**src/rtl/string_led_pkg.sv**
```systemverilog
// Shared types and constants for the one-wire LED-string receiver.
package string_led_pkg;

  typedef enum logic [1:0] {StSync, StIdle, StLow, StHigh} state_e;

  localparam int unsigned BitsPerLed = 24;

  // Default pulse timing at a 40 MHz system clock
  localparam int unsigned DefMinHigh     = 4;
  localparam int unsigned DefBitThresh   = 24;
  localparam int unsigned DefMaxHigh     = 48;
  localparam int unsigned DefResetCycles = 2000;

endpackage

```
**src/rtl/string_led_fifo.sv**
```systemverilog
// Synchronous show-ahead FIFO with full/empty flags and simultaneous push/pop.
module string_led_fifo #(
  parameter int unsigned Width = 25,
  parameter int unsigned Depth = 4
) (
  input  logic             clk_i,
  input  logic             rst_i,
  input  logic             push_i,
  input  logic [Width-1:0] data_i,
  input  logic             pop_i,
  output logic [Width-1:0] data_o,
  output logic             full_o,
  output logic             empty_o
);

  localparam int unsigned PtrW = $clog2(Depth);
  localparam logic [PtrW:0] DepthC = Depth[PtrW:0];

  logic [Width-1:0] mem_q [Depth];
  logic [PtrW-1:0]  wr_ptr_q, wr_ptr_d, rd_ptr_q, rd_ptr_d;
  logic [PtrW:0]    cnt_q, cnt_d;
  logic             push_ok, pop_ok;

  assign empty_o = (cnt_q == '0);
  assign full_o  = (cnt_q == DepthC);
  assign data_o  = mem_q[rd_ptr_q];

  // A push on a full FIFO is accepted only when the head leaves in the same cycle
  assign pop_ok  = pop_i & ~empty_o;
  assign push_ok = push_i & (~full_o | pop_ok);

  always_comb begin
    wr_ptr_d = wr_ptr_q;
    rd_ptr_d = rd_ptr_q;
    cnt_d    = cnt_q;
    if (push_ok) wr_ptr_d = wr_ptr_q + PtrW'(1);
    if (pop_ok)  rd_ptr_d = rd_ptr_q + PtrW'(1);
    unique case ({push_ok, pop_ok})
      2'b10:   cnt_d = cnt_q + (PtrW+1)'(1);
      2'b01:   cnt_d = cnt_q - (PtrW+1)'(1);
      default: cnt_d = cnt_q;
    endcase
  end

  always_ff @(posedge clk_i) begin
    if (rst_i) begin
      wr_ptr_q <= '0;
      rd_ptr_q <= '0;
      cnt_q    <= '0;
    end else begin
      wr_ptr_q <= wr_ptr_d;
      rd_ptr_q <= rd_ptr_d;
      cnt_q    <= cnt_d;
    end
  end

  always_ff @(posedge clk_i) begin
    if (push_ok) mem_q[wr_ptr_q] <= data_i;
  end

endmodule

```
**src/rtl/string_led_receiver.sv**
```systemverilog
// WS2812-style NRZ receiver: classifies high pulse widths into bits, packs 24-bit
// pixel words, detects frame ends on the reset low, and queues words in a FIFO.
module string_led_receiver
  import string_led_pkg::*;
#(
  parameter int unsigned CNT_W        = 16,
  parameter int unsigned FIFO_DEPTH   = 4,
  parameter int unsigned BITS_PER_LED = BitsPerLed
) (
  input  logic                    wb_clk_i,
  input  logic                    wb_rst_i,
  input  logic                    enable_i,
  input  logic                    din_i,
  input  logic [CNT_W-1:0]        cfg_min_high_i,
  input  logic [CNT_W-1:0]        cfg_bit_thresh_i,
  input  logic [CNT_W-1:0]        cfg_max_high_i,
  input  logic [CNT_W-1:0]        cfg_reset_cycles_i,
  input  logic                    clr_err_i,
  output logic [BITS_PER_LED-1:0] pix_data_o,
  output logic                    pix_first_o,
  output logic                    pix_valid_o,
  input  logic                    pix_ready_i,
  output logic                    frame_done_o,
  output logic                    err_timing_o,
  output logic                    err_partial_o,
  output logic                    err_overflow_o
);

  localparam int unsigned BcW = $clog2(BITS_PER_LED);
  localparam logic [BcW-1:0] LastBit = BcW'(BITS_PER_LED - 1);

  state_e                  state_q, state_d;
  logic                    sync1_q, sync2_q, line_q, rise_q, fall_q;
  logic [CNT_W-1:0]        low_q, low_d, high_q, high_d, low_inc, high_inc;
  logic [BcW-1:0]          bit_cnt_q, bit_cnt_d;
  logic [BITS_PER_LED-1:0] word_q, word_d, word_shift;
  logic                    first_q, first_d, pushed_q, pushed_d;
  logic                    frame_done_q, frame_done_d;
  logic                    err_timing_q, err_partial_q, err_overflow_q;
  logic                    set_timing, set_partial, set_overflow;
  logic                    push, pop, fifo_full, fifo_empty;
  logic [BITS_PER_LED:0]   fifo_head;

  assign low_inc    = (&low_q) ? low_q : low_q + CNT_W'(1);
  assign high_inc   = (&high_q) ? high_q : high_q + CNT_W'(1);
  assign word_shift = {word_q[BITS_PER_LED-2:0], (high_inc > cfg_bit_thresh_i)};

  always_comb begin
    state_d      = state_q;
    low_d        = low_q;
    high_d       = high_q;
    bit_cnt_d    = bit_cnt_q;
    word_d       = word_q;
    first_d      = first_q;
    pushed_d     = pushed_q;
    frame_done_d = 1'b0;
    set_timing   = 1'b0;
    set_partial  = 1'b0;
    push         = 1'b0;
    if (!enable_i) begin
      state_d   = StSync;
      low_d     = '0;
      bit_cnt_d = '0;
      word_d    = '0;
      pushed_d  = 1'b0;
    end else begin
      unique case (state_q)
        StSync: begin
          if (line_q) begin
            low_d = '0;
          end else begin
            low_d = low_inc;
            if (low_inc >= cfg_reset_cycles_i) begin
              state_d = StIdle;
              first_d = 1'b1;
            end
          end
        end
        StIdle, StLow: begin
          if (rise_q) begin
            state_d = StHigh;
            high_d  = '0;
            low_d   = '0;
          end else begin
            low_d = low_inc;
            // Frame end fires once: leaving LOW for IDLE stops re-triggering
            if (state_q == StLow && low_inc >= cfg_reset_cycles_i) begin
              state_d      = StIdle;
              set_partial  = (bit_cnt_q != '0);
              bit_cnt_d    = '0;
              word_d       = '0;
              frame_done_d = pushed_q;
              pushed_d     = 1'b0;
              first_d      = 1'b1;
            end
          end
        end
        StHigh: begin
          high_d = high_inc;
          if (high_inc > cfg_max_high_i) begin
            set_timing = 1'b1;
            state_d    = StSync;
            low_d      = '0;
            bit_cnt_d  = '0;
            word_d     = '0;
            pushed_d   = 1'b0;
          end else if (fall_q) begin
            state_d = StLow;
            low_d   = '0;
            if (high_inc < cfg_min_high_i) begin
              set_timing = 1'b1;
            end else if (bit_cnt_q == LastBit) begin
              push      = 1'b1;
              first_d   = 1'b0;
              pushed_d  = 1'b1;
              bit_cnt_d = '0;
              word_d    = '0;
            end else begin
              word_d    = word_shift;
              bit_cnt_d = bit_cnt_q + BcW'(1);
            end
          end
        end
        default: state_d = StSync;
      endcase
    end
  end

  assign pop          = pix_valid_o & pix_ready_i;
  assign set_overflow = push & fifo_full & ~pop;

  always_ff @(posedge wb_clk_i) begin
    if (wb_rst_i) begin
      sync1_q        <= 1'b0;
      sync2_q        <= 1'b0;
      line_q         <= 1'b0;
      rise_q         <= 1'b0;
      fall_q         <= 1'b0;
      state_q        <= StSync;
      low_q          <= '0;
      high_q         <= '0;
      bit_cnt_q      <= '0;
      word_q         <= '0;
      first_q        <= 1'b0;
      pushed_q       <= 1'b0;
      frame_done_q   <= 1'b0;
      err_timing_q   <= 1'b0;
      err_partial_q  <= 1'b0;
      err_overflow_q <= 1'b0;
    end else begin
      sync1_q        <= din_i;
      sync2_q        <= sync1_q;
      line_q         <= sync2_q;
      rise_q         <= sync2_q & ~line_q;
      fall_q         <= ~sync2_q & line_q;
      state_q        <= state_d;
      low_q          <= low_d;
      high_q         <= high_d;
      bit_cnt_q      <= bit_cnt_d;
      word_q         <= word_d;
      first_q        <= first_d;
      pushed_q       <= pushed_d;
      frame_done_q   <= frame_done_d;
      err_timing_q   <= (err_timing_q & ~clr_err_i) | set_timing;
      err_partial_q  <= (err_partial_q & ~clr_err_i) | set_partial;
      err_overflow_q <= (err_overflow_q & ~clr_err_i) | set_overflow;
    end
  end

  string_led_fifo #(
    .Width (BITS_PER_LED + 1),
    .Depth (FIFO_DEPTH)
  ) u_fifo (
    .clk_i   (wb_clk_i),
    .rst_i   (wb_rst_i),
    .push_i  (push),
    .data_i  ({first_q, word_shift}),
    .pop_i   (pop),
    .data_o  (fifo_head),
    .full_o  (fifo_full),
    .empty_o (fifo_empty)
  );

  // Gate the head so the outputs read zero whenever nothing is queued
  assign pix_valid_o    = ~fifo_empty;
  assign pix_data_o     = pix_valid_o ? fifo_head[BITS_PER_LED-1:0] : '0;
  assign pix_first_o    = pix_valid_o & fifo_head[BITS_PER_LED];
  assign frame_done_o   = frame_done_q;
  assign err_timing_o   = err_timing_q;
  assign err_partial_o  = err_partial_q;
  assign err_overflow_o = err_overflow_q;

endmodule

```
**config.mk**
```make
export PLATFORM = ihp-sg13g2
export DESIGN_NAME = string_led_receiver
export DESIGN_NICKNAME = d
export VERILOG_FILES = /design/src/rtl/string_led_pkg.sv /design/src/rtl/string_led_fifo.sv /design/src/rtl/string_led_receiver.sv
export SDC_FILE = /design/constraint.sdc
export NUM_CORES = 1
export LEC_CHECK = 0
export ABC_CLOCK_PERIOD_IN_PS = 2300
export BUFFER_PORTS_ARGS = -buffer_cell sg13g2_buf_2
export CAP_MARGIN = 10
export CORE_ASPECT_RATIO = 1.4
export CORE_MARGIN = 25
export CORE_UTILIZATION = 36
export CTS_CLUSTER_DIAMETER = 30
export CTS_CLUSTER_SIZE = 8
export DETAILED_ROUTE_END_ITERATION = 12
export GPL_TIMING_DRIVEN = 0
export PLACE_DENSITY = 0.55
export SLEW_MARGIN = 5
export SYNTH_ARGS = -nofsm -noshare
export SYNTH_HDL_FRONTEND = slang
export SYNTH_SLANG_ARGS = --single-unit
export TNS_END_PERCENT = 10
```
**constraint.sdc**
```tcl
create_clock -name wb_clk_i -period 2.3 [get_ports wb_clk_i]
set_clock_uncertainty 0.1 [all_clocks]
set_input_delay 0.46 -clock wb_clk_i [delete_from_list [all_inputs] [get_ports wb_clk_i]]
set_output_delay 0.46 -clock wb_clk_i [all_outputs]
set_load 0.03 [all_outputs]
```
# Word level (Yosys, flattened, before mapping)
# Memories as Yosys holds them, arrays and structs flattened. A register that Yosys moved wholly into a read port is not among the register bits.
# Index checks and enable logic that the tools add are counted.
[op_classes]
addsub = 7
n_lt_le_gt_ge = 4
eq_ne = 20
n_mux = 67
bitwise_logic = 24
n_reduce_logical = 16
[ops]
columns = ["cell", "n"]
rows = [
  ["$mux 23", 6],
  ["$mux 16", 7],
  ["$pmux 16 s3", 1],
  ["$pmux 23 s2", 1],
  ["$add 16x1->16 const B", 2],
  ["$gt 16x16->1", 2],
  ["$pmux 16 s2", 1],
  ["$reduce_and 16->1", 2],
  ["$mux 1", 31],
  ["$mux 5", 6],
  ["$mux 24", 1],
  ["$ne 2x2->1 const B", 9],
  ["$ge 16x16->1", 1],
  ["$lt 16x16->1", 1],
  ["$mux 2", 8],
  ["$ne 3x3->1 const B", 4],
  ["$and 1x1->1", 11],
  ["$pmux 5 s2", 1],
  ["$not 1->1", 9],
  ["$reduce_and 9->1", 1],
  ["$eq 2x2->1 const B", 3],
  ["$pmux 2 s3", 1],
  ["$pmux 3 s2", 1],
  ["$reduce_and 6->1", 1],
  ["other kinds (20)", 27],
]
[word_totals]
register_bits = 80
mem_bits_rw = 100
input_bits = 70
output_inout_bits = 30
word_cells = 158
mem_count = 1
[mem_list]
columns = ["memory", "words", "word_bits", "rd", "rd_ports_with_merged_regs", "wr", "line", "text"]
rows = [
  ["u_fifo.mem_q", 4, 25, 1, 1, 1, "string_led_fifo.sv:19", "logic [Width-1:0] mem_q [Depth];"],
]

# Longest topological paths before layout
# Gate-level depths: netlist (run 1).
[logic_depth]
word_depth = 11
ltp_mapped = 18
depth_no_buf = 11

# Cells and area by module
# From an unflattened synthesis (run 1), not the netlist that was laid out.
[hier_totals]
hier_cells = 1364
hier_area_um2 = 22624.0
[by_module_without_submodules]
columns = ["module", "instances", "cells_each", "area_each_um2", "seq_area_each_um2"]
rows = [
  ["string_led_receiver", 1, 1060, 13472.1, 3576.2],
  ["string_led_fifo", 1, 304, 9151.8, 5339.8],
]

# Worst setup path before layout (run 1)
# OpenSTA, ideal clock, no wires.
[synth_timing]
kind = "register -> register"
from = "register high_q[12]"
to = "memory u_fifo.mem_q[1][10]"
setup_time_ns = 0.118
t_arrival_ns = 2.257
t_required_ns = 2.082
path_slack_ns = -0.175
stages_incl_launch_ff = 17
path_buffers = 5
period_less_slack_ns = 2.475
cell_sequence = "dfrbpq_1 -> buf_8 -> nand4_1 -> nor4_2 -> mux2_1 -> buf_8 -> a22oi_1 -> and4_1 -> and3_1 -> a221oi_1 -> buf_4 -> nand2b_2 -> nor4_2 -> nand3b_1 -> buf_4 -> buf_16 -> mux2_1"
[synth_between]
elab_chain_len = 11
word_cells_on_any_way = 13
cone_classes = "add/sub (1); order compare (2); mux (8); bitwise (1); reduce/logical (1)"
[synth_lines]
columns = ["element", "line", "text"]
rows = [
  ["start, declared", "string_led_receiver.sv:34", "logic [CNT_W-1:0] low_q, low_d, high_q, high_d, low_inc, high_inc;"],
  ["start signal, assigned", "string_led_receiver.sv:158", "high_q <= high_d;"],
  ["$add 16x1->16 or $reduce_and 16->1 (tied branches)", "string_led_receiver.sv:45", "assign high_inc = (&high_q) ? high_q : high_q + CNT_W'(1);"],
  ["$mux 16 *", "string_led_receiver.sv:45", ""],
  ["$lt 16x16->1", "string_led_receiver.sv:110", "if (high_inc < cfg_min_high_i) begin"],
  ["$mux 1", "string_led_receiver.sv:110", ""],
  ["$mux 1", "string_led_receiver.sv:107", "end else if (fall_q) begin"],
  ["$mux 1 *", "string_led_receiver.sv:100", "if (high_inc > cfg_max_high_i) begin"],
  ["$mux 1 *", "string_led_receiver.sv:67", "unique case (state_q)"],
  ["$mux 1 *", "string_led_receiver.sv:60", "if (!enable_i) begin"],
  ["$and 1x1->1 *", "string_led_fifo.sv:30", "assign push_ok = push_i & (~full_o | pop_ok);"],
  ["$mux 1 *", "string_led_fifo.sv:58", "if (push_ok) mem_q[wr_ptr_q] <= data_i;"],
  ["$mux 1 (not written as such) *", "string_led_fifo.sv:58", ""],
  ["end, declared", "string_led_fifo.sv:19", ""],
]
# Mark *: on every way between the ends. The rest lies on a longest branch, timed or not.

# Worst setup path after layout (run 1)
[layout_timing]
from = "register high_q[3]"
to = "memory u_fifo.mem_q[0][14]"
# Same word-level chain as after synthesis.

==> Implementation_results.wiki, run 1 <==
{| class="wikitable"
! Metric !! Value
|-
| Req. time, crit path || between 2 and 2.5 ns
|-
| Detailed Route WL || 53.59 mm
|-
| Total placed cells including tap cells || between 1.5k and 2k
|-
| Final routed wire length divided by cell count || between 20 and 30 µm
|-
| Number of global-route vias before repair || 11.35k
|-
| RSZ-0062 raised after global routing || yes
|-
| Routability congestion estimate from global placement || between 0.5 and 0.6
|-
| Area of the core region || roughly 0.06 mm²
|-
| Outcome || finished with violations
|-
| DRT antenna net count || 0
|-
| R2R cell count || 23
|-
| Static Leakage || 2075 nW
|-
| Number of antenna violations at the first check in global routing || 0
|-
| Highest-count cells in the layout ignoring fill and taps || o21ai_1, tiehi, dfrbpq_1
|-
| Average cell area after synthesis || 15.22 µm²
|-
| Area growth from synthesis to layout || 34.00%
|-
| Sum of net half-perimeters after detailed placement || approximately 41 mm
|-
| Minimum period implied by the final worst setup slack || between 3 and 4 ns
|-
| Top-level port count || 100
|-
| Worst VDD drop || ~0.025 V
|-
| Max_cap viols || 0
|-
| GR Util All Layers || 0.08066
|-
| Die Outline Area || slightly below 0.09 mm²
|-
| Number of max-fanout violations in the final report || 1
|-
| Worst Path Max Fanout || 8
|-
| Ant diodes || 0
|-
| DRC || 0
|-
| Number of DRC markers after the initial detailed-route iteration || 655
|-
| Final hold violation count || 0
|-
| Vias per cell || 5.967
|-
| Largest area contributor in the netlist || dfrbpq_1
|-
| Power density over cell area || 309.9 mW/mm²
|-
| Die height || 338.9 µm
|-
| TritonCTS clock tree || done
|-
| Actual slew at the worst max-slew pin || between 0.3 and 0.4 ns
|-
| Post-synth top area share || 0.4155
|-
| Fmax || between 0.3 and 0.4 GHz
|-
| Insertion delay to the later sink of the worst-skew pair || 0.29 ns
|-
| Max-slew violation total from the final report || 0
|-
| Number of storage elements in the synthesis netlist || roughly 180
|-
| Total cell area at the placement stage || 0.02420 mm²
|-
| Final TNS setup || -107.60 ns
|-
| Hold_sp || sync2_q$_SDFF_PP0_
|-
| Top flip-flop cell by instance count after synthesis || dfrbpq_1
|-
| Period Utilization, post-route || 1.362
|-
| Count of H-tree levels built during CTS || 5
|-
| Initial core utilization || 0.3636
|-
| Area of the mapped netlist || between 0.02 and 0.025 mm²
|-
| Share of final-layout standard cells stronger than drive strength 1 || 0.1801
|-
| Hold crit path type || flip-flop to flip-flop
|-
| Crit path arrival time || ~3.2 ns
|-
| Cell types occupying the most area after synthesis || dfrbpq_1, o21ai_1, nand2_1
|-
| Clock slew at reported path FFs || approximately 0.020 ns
|-
| Number of optimization iterations in the first detailed-route pass || 4
|-
| Most frequent standard cell in the layout excluding fill and tap cells || o21ai_1
|-
| Register area share after synthesis || 0.4155
|-
| Worst-case setup slack after placement || -2.024 ns
|-
| Total Power Consumption || a little under 9 mW
|-
| Tap cell count || 0
|-
| Worst rel slew slack || 0.8756
|-
| TritonCTS Sinks || roughly 180
|-
| Kind of start point of the critical path || flip-flop
|-
| Maximum number of pins on one net before global-route repair || 17
|-
| Standard-cell rows || 76
|-
| Hold Path Stages || 1
|-
| Number of vias in the routed layout || 11.36k
|-
| Setup slack of the critical path after layout || -0.8317 ns
|-
| Number of buffer cells added on primary ports || 91
|-
| Clock buffers created by TritonCTS || between 40 and 50
|-
| Endpoints failing setup || 156
|-
| CTS Root Cell || buf_16
|-
| Final design instance area without fill || between 0.02 and 0.03 mm²
|-
| Global route total overflow || 0
|-
| FF-to-FF End || u_fifo.mem_q[0][14]$_DFFE_PP_
|-
| Worst Hold Endpoint || fall_q$_SDFF_PP0_
|-
| Count of warnings emitted by yosys || 1
|-
| Number of distinct standard cells referenced by the synthesized netlist || 40
|-
| Start-to-end type of the worst setup path || flip-flop to flip-flop
|-
| Endpoint kind of the worst setup timing path || flip-flop
|-
| Fin cells || approximately 1.9k
|-
| Maximum number of buffers from clock root to sink || 3
|-
| Wire length of the first global-routing pass || between 80 and 90 mm
|-
| Post-CTS Hold Fix Bufs || 0
|-
| FF-to-FF setup slack || -0.83 ns
|-
| Launch instance of the worst register-to-register path || high_q[3]$_SDFFE_PP0P_
|-
| Cells after synthesis || roughly 1.4k
|-
| Violated checks || max-fanout violations, negative setup slack
|-
| Number of nets in the final layout || around 2.0k
|-
| Fill cell count || around 3.5k
|-
| Die span in x || ~260 µm
|-
| Source of the critical timing path || high_q[3]$_SDFFE_PP0P_
|}
## cell usage after synthesis (9+ instances only)
master	instances
a22oi_1	41
nor4_1	15
nand4_1	22
buf_2	36
a221oi_1	27
mux2_1	42
nor2_1	82
and2_1	46
xnor2_1	22
or2_1	10
or3_1	9
o21ai_1	192
nor2b_1	17
buf_8	10
and3_1	14
inv_1	83
mux4_1	25
nand3b_1	12
nor3_1	36
a21oi_1	81
nand2b_1	42
nand3_1	42
buf_4	16
buf_1	71
nand2_1	165
a21o_1	28
dfrbpq_1	182
## report_power, final
group | internal, mW | total [mW] | switching [mW]
clock | 3.10 | 4.31 | 1.21
combinational | 0.134 | 0.303 | 0.169
sequential | 4.30 | 4.30 | 0.00207
## area by class of cell
| cell class | count | area [µm²] | share of cell area |
|---|---|---|---|
| Inverter | 83 | 451.8 | 0.01571 |
| Tie cell | 182 | 1321 | 0.04593 |
| Timing Repair Buffer | 255 | 3141 | 0.1092 |
| Clock buffer | 49 | 2223 | 0.07729 |
| Multi-Input combinational cell | 1009 | 10890 | 0.3786 |
| Buffer | 134 | 1758 | 0.06114 |
| Sequential cell | 182 | 8920 | 0.3102 |
| Clock inverter | 10 | 54.43 | 0.001893 |
## sequential cells by signal (all words and copies together), names as in the netlist, named ones only
signal and count:
u_fifo.mem_q 100, word_q 23, high_q 16, low_q 16, bit_cnt_q 5, u_fifo.cnt_q 3
state_q 2, u_fifo.rd_ptr_q 2, u_fifo.wr_ptr_q 2, err_overflow_o 1, err_partial_o 1, err_timing_o 1
fall_q 1, first_q 1, frame_done_o 1, line_q 1, pushed_q 1, rise_q 1
sync1_q 1, sync2_q 1
## routing by layer
| layer | global-route usage | routed length (µm) | share of wire |
|---|---|---|---|
| Metal2 | 0.2173 | 30350 | 0.57 |
| Metal3 | 0.1138 | 21080 | 0.39 |
| Metal4 | 0.001969 | 2147 | 0.040 |
| Metal5 | 0 | 8 | 0.00015 |
## how the worst max path moves through the flow
| stage | endpoint | cells after the start |
|---|---|---|
| after detailed placement | u_fifo.mem_q[0][13]$_DFFE_PP_ | 24 |
| after CTS | u_fifo.mem_q[0][14]$_DFFE_PP_ | 23 |
| final | u_fifo.mem_q[0][14]$_DFFE_PP_ | 23 |
| after global placement | u_fifo.mem_q[1][18]$_DFFE_PP_ | 16 |
| after floorplan | u_fifo.mem_q[1][10]$_DFFE_PP_ | 17 |
| after global routing | u_fifo.mem_q[0][12]$_DFFE_PP_ | 24 |
## cell families (layout without fill, tap and decap cells)
family,after synthesis,in the layout,synth area share
xor+xnor,30,30,0.02029
mux,67,67,0.07990
buf+inv,218,531,0.08633
other cells,1,182,0.0003382
compound gates,371,371,0.1723
simple gates,541,541,0.2253
flops,182,182,0.4155
## stage by stage
| step | hold WS [ns] | utilization |
|---|---|---|
| 4_1_cts | 0.1537 | 0.4748 |
| 3_5_place_dp | 0.1475 | 0.4100 |
| 2_1_floorplan | 0.1269 | - |
| 6_report | 0.1474 | 0.4872 |
| 5_1_grt | 0.1699 | 0.4872 |
| 3_3_place_gp | 0.1354 | 0.3999 |
## worst max-delay path: stages (launching register included)
cell and delay, ns:
dfrbpq_2 0.18, buf_8 0.07, nand3_1 0.16, buf_8 0.13, nor4_2 0.18, buf_8 0.13
buf_16 0.07, and2_2 0.10, buf_8 0.08, buf_16 0.07, a22oi_1 0.08, or4_1 0.23
a221oi_1 0.20, and3_2 0.22, a21o_1 0.12, buf_2 0.11, buf_8 0.07, nand4_1 0.14
buf_2 0.14, buf_8 0.09, buf_16 0.08, buf_16 0.07, buf_16 0.07, o21ai_1 0.09
## repair_timing
action	4_1_cts	5_1_grt
pin swaps	35	29
setup buffers	51	32
resized for setup	172	68
gates cloned	0	0
setup endpoints to repair	180	173
Note: power is estimated with default switching activity, not from simulation.
==> run 2, diff against run 1 <==
Settings changed: CELL_PAD_IN_SITES_DETAIL_PLACEMENT set to 0, CELL_PAD_IN_SITES_GLOBAL_PLACEMENT set to 2, PLACE_DENSITY 0.55 to 0.78.
==> Implementation_results.wiki, run 2 (synthesis gave the netlist of run 1 again) <==
{| class="wikitable"
! Metric !! Value
|-
| Number of optimization iterations in the first detailed-route pass || 5 (+1)
|-
| Total placed cells including tap cells || 1,764 (unchanged)
|-
| Worst rel slew slack || 0.8764 (about the same)
|-
| Most flops, register || u_fifo.mem_q
|-
| Fill cell count || 3,492 (-0.54%)
|-
| Clock buffers created by TritonCTS || 49 (unchanged)
|-
| Number of vias in the routed layout || 11.48k (+1.1%)
|-
| Routed length on Metal4 || 1.557 mm (-27%)
|-
| Clock slew at reported path FFs || 0.02 ns (about the same)
|-
| Number of buffer cells added on primary ports || 91 (unchanged)
|-
| Worst Path Max Fanout || 8 (unchanged)
|-
| Setup slack of the critical path after layout || -0.7073 ns (+0.1244 ns)
|-
| Post-CTS Hold Fix Bufs || 0 (unchanged)
|-
| RSZ-0062 raised after global routing || yes
|-
| Kind of start point of the critical path || flip-flop
|-
| Cell count along the critical path || 23 (unchanged)
|-
| Top-level port count || 100 (unchanged)
|-
| Fin Hold WS || 0.1598 ns (+0.01234 ns)
|-
| Insertion delay to the later sink of the worst-skew pair || 0.29 ns (about the same)
|-
| Cell Chain, Critical Path || buf_8 > nand4_1 > buf_2 > nor4_2 > buf_2 > buf_8 > buf_16 > and2_2 > buf_8 > buf_16 > a22oi_1 > or4_1 > a221oi_1 > and3_2 > a21oi_2 > buf_8 > nor4_2 > buf_1 > nand3b_1 > buf_8 > buf_16 > buf_16 > mux2_1
|-
| Die Outline Area || 0.08687 mm² (unchanged)
|-
| Highest-count cells in the layout ignoring fill and taps || o21ai_1, tiehi, dfrbpq_1
|-
| GR Util All Layers || 0.08169 (+0.001032)
|-
| Sum of net half-perimeters after detailed placement || 42.28 mm (+2.5%)
|-
| Area growth from synthesis to layout || 34.32%
|-
| Number of global-route vias before repair || 11.61k (+2.3%)
|-
| Maximum number of buffers from clock root to sink || 3 (unchanged)
|-
| Max_cap viols || 0 (unchanged)
|-
| Final hold violation count || 0 (unchanged)
|-
| Max-slew violation total from the final report || 0 (unchanged)
|-
| Maximum number of pins on one net before global-route repair || 17 (unchanged)
|-
| Number of DRC markers after the initial detailed-route iteration || 693 (+5.8%)
|-
| Registers with the most flip-flops || u_fifo.mem_q (100), word_q (23)
|-
| Routability congestion estimate from global placement || 0.4973 (-1.2%)
|-
| Delay of the slowest cell on the worst path || 0.22 ns (about the same)
|-
| Die height || 338.9 µm (unchanged)
|-
| Count of H-tree levels built during CTS || 5 (unchanged)
|-
| Fin cells || 1,924 (+1.1%)
|-
| Hold crit path type || flip-flop to flip-flop
|-
| TritonCTS Sinks || 182 (unchanged)
|-
| Global route total overflow || 0 (unchanged)
|-
| Area of the core region || 0.05902 mm² (unchanged)
|-
| Power density over cell area || 308.8 mW/mm² (-0.37%)
|-
| Number of antenna violations at the first check in global routing || 0 (unchanged)
|-
| R2R cell count || 23 (unchanged)
|-
| Critical-path top delay cell || or4_1
|-
| Vias per cell || 5.969 (about the same)
|-
| Die span in x || 256.4 µm (unchanged)
|-
| Standard-cell rows || 76 (unchanged)
|-
| Start-to-end type of the worst setup path || flip-flop to flip-flop
|-
| Most frequent standard cell in the layout excluding fill and tap cells || o21ai_1
|-
| Share of final-layout standard cells stronger than drive strength 1 || 0.1871 (+0.006963)
|-
| Crit path arrival time || 3.08 ns (-0.10 ns)
|-
| CTS Root Cell || buf_16
|-
| Outcome || finished with violations
|-
| Total Power Consumption || 8.901 mW (-0.13%)
|-
| Wire length the detailed router placed on Metal2 || 31.43 mm (+3.5%)
|-
| Violated checks || max-fanout violations, negative setup slack
|-
| DRT antenna net count || 0 (unchanged)
|-
| Initial core utilization || 0.3636 (unchanged)
|-
| Sum of buffers and inverters on the critical path || 12 (-1)
|-
| Endpoints failing setup || 155 (-0.64%)
|-
| Endpoint kind of the worst setup timing path || flip-flop
|-
| DRC || 0 (unchanged)
|-
| Req. time, crit path || 2.37 ns (+0.02 ns)
|-
| TritonCTS clock tree || done
|-
| Number of max-fanout violations in the final report || 1 (unchanged)
|-
| Ant diodes || 0 (unchanged)
|-
| Minimum period implied by the final worst setup slack || 3.007 ns (-0.1244 ns)
|-
| Most numerous cell on the critical path || buf_8
|-
| Worst-case setup slack after placement || -1.921 ns (+0.1036 ns)
|-
| Worst VDD drop || 0.009424 V (-63%)
|-
| Number of flip-flops in the largest register || 100 (unchanged)
|-
| Static Leakage || 2069 nW (-0.31%)
|-
| Cell type group with the largest total delay on the critical path || buffers and inverters
|-
| Tap cell count || 0 (unchanged)
|-
| Detailed Route WL || 54.29 mm (+1.3%)
|-
| Fmax || 0.3325 GHz (+4.1%)
|-
| Period Utilization, post-route || 1.308 (-0.05407)
|-
| Routed Metal3 length || 21.30 mm (+1.0%)
|-
| Hold Path Stages || 1 (unchanged)
|-
| Final routed wire length divided by cell count || 28.22 µm (+0.25%)
|-
| Actual slew at the worst max-slew pin || 0.3100 ns (-0.001920 ns)
|-
| Wire length of the first global-routing pass || 82.07 mm (+1.1%)
|-
| Number of nets in the final layout || 1,986 (+1.0%)
|}
-- run 2: power by group --
group          total, mW  internal [mW]  switching (mW)
Sequential          4.30           4.30         0.00220
Combinational      0.300          0.130           0.170
Clock               4.30           3.10            1.20
Total               8.90           7.53            1.37
-- run 2: path summary, 6_finish.rpt --
path                                              start                            end  slack (ns)
worst min-delay path                 sync1_q$_SDFF_PP0_             sync2_q$_SDFF_PP0_        0.16
worst max register to register  high_q[10]$_SDFFE_PP0P_  u_fifo.mem_q[1][10]$_DFFE_PP_       -0.71
worst min register to register       sync1_q$_SDFF_PP0_             sync2_q$_SDFF_PP0_        0.16
worst max-delay path            high_q[10]$_SDFFE_PP0P_  u_fifo.mem_q[1][10]$_DFFE_PP_       -0.71
-- run 2: area by class of cell --
| cell class | instances | area [µm²] | area share |
|---|---|---|---|
| clock buffer | 49 | 2223 | 0.07711 |
| clock inverter | 10 | 54.43 | 0.001888 |
| inverter | 83 | 455.4 | 0.01580 |
| buffer | 131 | 1629 | 0.05652 |
| multi-input combinational | 1009 | 10930 | 0.3791 |
| tie | 182 | 1321 | 0.04582 |
| timing repair buffer | 278 | 3297 | 0.1144 |
| sequential | 182 | 8920 | 0.3094 |
-- run 2: metrics by stage --
step	TNS [ns]	util	instance area, µm²
2_1_floorplan	-9.331	-	22770
3_3_place_gp	-131.03	0.3999	23600
3_5_place_dp	-247.19	0.4100	24200
4_1_cts	-85.82	0.4779	28210
5_1_grt	-108.74	0.4884	28830
6_report	-88.00	0.4884	28830
-- run 2: per-layer routing --
layer | global-route usage | up-vias | part of all wire
Metal5 | 0 | - | 0
Metal3 | 0.1164 | 242 | 0.39
Metal2 | 0.2199 | 5304 | 0.58
Metal4 | 0.0006398 | 0 | 0.029
Metal1 | - | 5938 | -
-- run 2: what timing repair did --
item	in CTS	in global routing
setup endpoints to repair	181	173
setup buffers	70	44
pin swaps	41	36
resized for setup	194	58
==> run 3, diff against run 2 <==
Settings changed: ABC_AREA set to 1, CORE_UTILIZATION 36 to 35, PLACE_DENSITY 0.78 to 0.79, SKIP_CTS_REPAIR_TIMING set to 1.
==> Implementation_results.wiki, run 3 <==
{| class="wikitable"
! Metric !! Value
|-
| Number of global-route vias before repair || 9,599 (-17%)
|-
| Delay of the slowest cell on the worst path || 0.19 ns (-0.03 ns)
|-
| Setup slack of the critical path after layout || -1.323 ns (-0.6156 ns)
|-
| Largest area contributor in the netlist || dfrbpq_1
|-
| Number of antenna violations at the first check in global routing || 0 (unchanged)
|-
| Number of DRC markers after the initial detailed-route iteration || 505 (-27%)
|-
| Die height || 326.0 µm (-3.8%)
|-
| Start-to-end type of the worst setup path || flip-flop to flip-flop
|-
| Number of storage elements in the synthesis netlist || 182 (unchanged)
|-
| Number of flip-flops in the largest register || 100 (unchanged)
|-
| Tap cell count || 0 (unchanged)
|-
| Period Utilization, post-route || 1.575 (+0.2677)
|-
| Worst-case setup slack after placement || -2.178 ns (-0.2569 ns)
|-
| Cell type group with the largest total delay on the critical path || simple AND/OR/NAND/NOR gates
|-
| Fill cell count || 3,372 (-3.4%)
|-
| Wire length the detailed router placed on Metal2 || 27.67 mm (-12%)
|-
| Worst Path Max Fanout || 8 (unchanged)
|-
| Hold crit path type || primary input to flip-flop
|-
| Number of optimization iterations in the first detailed-route pass || 4 (-1)
|-
| Maximum number of buffers from clock root to sink || 3 (unchanged)
|-
| Highest metal layer with signal wires || Metal4
|-
| Routed Metal3 length || 16.99 mm (-20%)
|-
| Final hold violation count || 0 (unchanged)
|-
| TritonCTS clock tree || done
|-
| Most frequent standard cell in the layout excluding fill and tap cells || nand2_1
|-
| Reg area || 0.008921 mm² (about the same)
|-
| FF-to-FF setup slack || -1.32 ns (-0.62 ns)
|-
| Final design instance area without fill || 0.02521 mm² (-13%)
|-
| GR Util All Layers || 0.07317 (-0.008520)
|-
| RSZ-0062 raised after global routing || yes
|-
| Die span in x || 247.1 µm (-3.6%)
|-
| Clock slew at reported path FFs || 0.03 ns (about the same)
|-
| Actual slew at the worst max-slew pin || 0.2673 ns (-0.04266 ns)
|-
| Worst rel slew slack || 0.8934 (+0.01702)
|-
| Crit path arrival time || 3.77 ns (+0.69 ns)
|-
| Endpoint kind of the worst setup timing path || flip-flop
|-
| Die Outline Area || 0.08056 mm² (-7.3%)
|-
| FF-to-FF End || u_fifo.mem_q[1][2]$_DFFE_PP_
|-
| Termination of the worst setup path || u_fifo.mem_q[1][2]$_DFFE_PP_
|-
| Endpoints failing setup || 158 (+1.9%)
|-
| Cells after synthesis || 1,381 (-2.1%)
|-
| Number of nets in the final layout || 1,929 (-2.9%)
|-
| Detailed Route WL || 45.82 mm (-16%)
|-
| Final routed wire length divided by cell count || 24.54 µm (-13%)
|-
| Number of buffer cells added on primary ports || 98 (+7.7%)
|-
| Simple-gate share of the synthesized area || 0.2742 (+0.04882)
|-
| Top-level port count || 100 (unchanged)
|-
| Cell types occupying the most area after synthesis || dfrbpq_1, nand2_1, o21ai_1
|-
| Number of distinct standard cells referenced by the synthesized netlist || 32 (-20%)
|-
| Area growth from synthesis to layout || 32.42%
|-
| Violated checks || max-fanout violations, negative setup slack
|-
| Number of max-fanout violations in the final report || 1 (unchanged)
|-
| Most common library cells after synthesis || nand2_1, dfrbpq_1, inv_1
|-
| Minimum period implied by the final worst setup slack || 3.623 ns (+0.6156 ns)
|-
| Worst VDD drop || 0.01242 V (+32%)
|-
| Insertion delay to the later sink of the worst-skew pair || 0.38 ns (+0.09 ns)
|-
| Sum of net half-perimeters after detailed placement || 36.60 mm (-13%)
|-
| Clock buffers created by TritonCTS || 49 (unchanged)
|-
| Power density over cell area || 315.7 mW/mm² (+2.2%)
|-
| Initial core utilization || 0.3564 (-0.007234)
|-
| Max-slew violation total from the final report || 0 (unchanged)
|-
| Top flip-flop cell by instance count after synthesis || dfrbpq_1
|-
| Launch instance of the worst register-to-register path || high_q[0]$_SDFFE_PP0P_
|-
| Final TNS setup || -187.85 ns (-99.85 ns)
|-
| Area of the core region || 0.05343 mm² (-9.5%)
|-
| Routed length on Metal4 || 1.160 mm (-25%)
|-
| Number of vias in the routed layout || 9,937 (-13%)
|-
| Post-synthesis xor/xnor area fraction || 0.01753 (-0.002759)
|-
| Ant diodes || 0 (unchanged)
|-
| Area of the mapped netlist || 0.01904 mm² (-11%)
|-
| Global route total overflow || 0 (unchanged)
|-
| DRC || 0 (unchanged)
|-
| Highest-count cells in the layout ignoring fill and taps || nand2_1, tiehi, dfrbpq_1
|-
| Kind of start point of the critical path || flip-flop
|-
| Maximum number of pins on one net before global-route repair || 17 (unchanged)
|-
| Register area share after synthesis || 0.4683 (+0.05277)
|-
| Source of the critical timing path || high_q[0]$_SDFFE_PP0P_
|-
| Routability congestion estimate from global placement || 0.4933 (-0.80%)
|-
| Vias per cell || 5.322 (-11%)
|-
| Outcome || finished with violations
|-
| Main combinational cell family by area after synthesis || simple AND/OR/NAND/NOR gates
|-
| Average cell area after synthesis || 13.79 µm² (-9.4%)
|-
| TritonCTS Sinks || 182 (unchanged)
|-
| Fmax || 0.2760 GHz (-17%)
|-
| Registers with the most flip-flops || u_fifo.mem_q (100), word_q (23)
|-
| Most numerous cell on the critical path || buf_8
|-
| Wire length of the first global-routing pass || 67.32 mm (-18%)
|-
| Share of final-layout standard cells stronger than drive strength 1 || 0.1687 (-0.01839)
|-
| Standard-cell rows || 72 (-5.3%)
|-
| Post-synth top area share || 0.4683 (+0.05277)
|-
| Cell count along the critical path || 32 (+39%)
|-
| Req. time, crit path || 2.44 ns (+0.07 ns)
|-
| Count of warnings emitted by yosys || 1 (unchanged)
|-
| Total cell area at the placement stage || 0.02171 mm² (-10%)
|-
| Area of combinational cells with multiple inputs || 0.008517 mm² (-22%)
|-
| Area fraction in compound gates after synthesis || 0.1479 (-0.02442)
|-
| Sum of buffers and inverters on the critical path || 13 (+1)
|-
| CTS Root Cell || buf_8
|-
| Max_cap viols || 0 (unchanged)
|-
| Most flops, register || u_fifo.mem_q
|-
| Fin Hold WS || 0.1340 ns (-0.02572 ns)
|-
| Critical-path top delay cell || dfrbpq_1
|-
| Count of H-tree levels built during CTS || 5 (unchanged)
|-
| Mux contribution to synthesized area || 0 (-0.07990)
|-
| Static Leakage || 1878 nW (-9.2%)
|-
| Top-count cell post-synth || nand2_1
|-
| R2R cell count || 32 (+39%)
|-
| DRT antenna net count || 0 (unchanged)
|}
run 3: area by class of cell:
cell class | count | area share
clock inverters | 10 | 0.002159
inverters | 158 | 0.03512
flip-flops and latches | 182 | 0.3538
multi-input cells | 966 | 0.3378
tie cells | 182 | 0.05239
plain buffers | 73 | 0.04368
repair buffers | 247 | 0.1154
clock buffers | 49 | 0.05965
run 3: cells by family (layout without fill, tap and decap cells):
group           Yosys count  count (layout)
buf+inv                 232             537
xor+xnor                 23              23
simple gates            641             641
other cells               1             182
compound gates          302             302
flops                   182             182
run 3: power breakdown:
part	total, mW	switching (mW)	internal [mW]
sequential	4.32	0.00652	4.31
combinational	0.537	0.356	0.181
clock	3.11	1.03	2.08
total	7.96	1.39	6.57
run 3: worst min path at each step:
| stage | end | depth (start not counted) | startpoint |
|---|---|---|---|
| after detailed placement | fall_q$_SDFF_PP0_ | 1 | sync2_q$_SDFF_PP0_ |
| after CTS | sync1_q$_SDFF_PP0_ | 2 | din_i |
| after floorplan | fall_q$_SDFF_PP0_ | 1 | sync2_q$_SDFF_PP0_ |
| after global routing | sync1_q$_SDFF_PP0_ | 2 | din_i |
| final | sync1_q$_SDFF_PP0_ | 2 | din_i |
| after global placement | fall_q$_SDFF_PP0_ | 1 | sync2_q$_SDFF_PP0_ |
run 3: worst reg2reg max path, delay by kind of cell (launching register included):
family / cells / stage delay, ns
AND/OR/NAND/NOR: 15 / 1.68
buffers and inverters: 13 / 1.20
AO/OA/AOI/OAI: 4 / 0.31
flip-flops: 1 / 0.19
run 3: metal layers:
metal   global-route usage  up-vias
Metal5                   0        -
Metal4            0.001329        0
Metal3              0.1003      147
Metal2              0.2018     4384
Metal1                   -     5406
run 3: through the flow:
stage	power [mW]	std cells	util
2_1_floorplan	4.645	1562	-
3_3_place_gp	4.819	1660	0.3978
3_5_place_dp	4.861	1723	0.4063
4_1_cts	7.981	1782	0.4355
5_1_grt	8.215	1867	0.4719
6_report	7.960	1867	0.4719
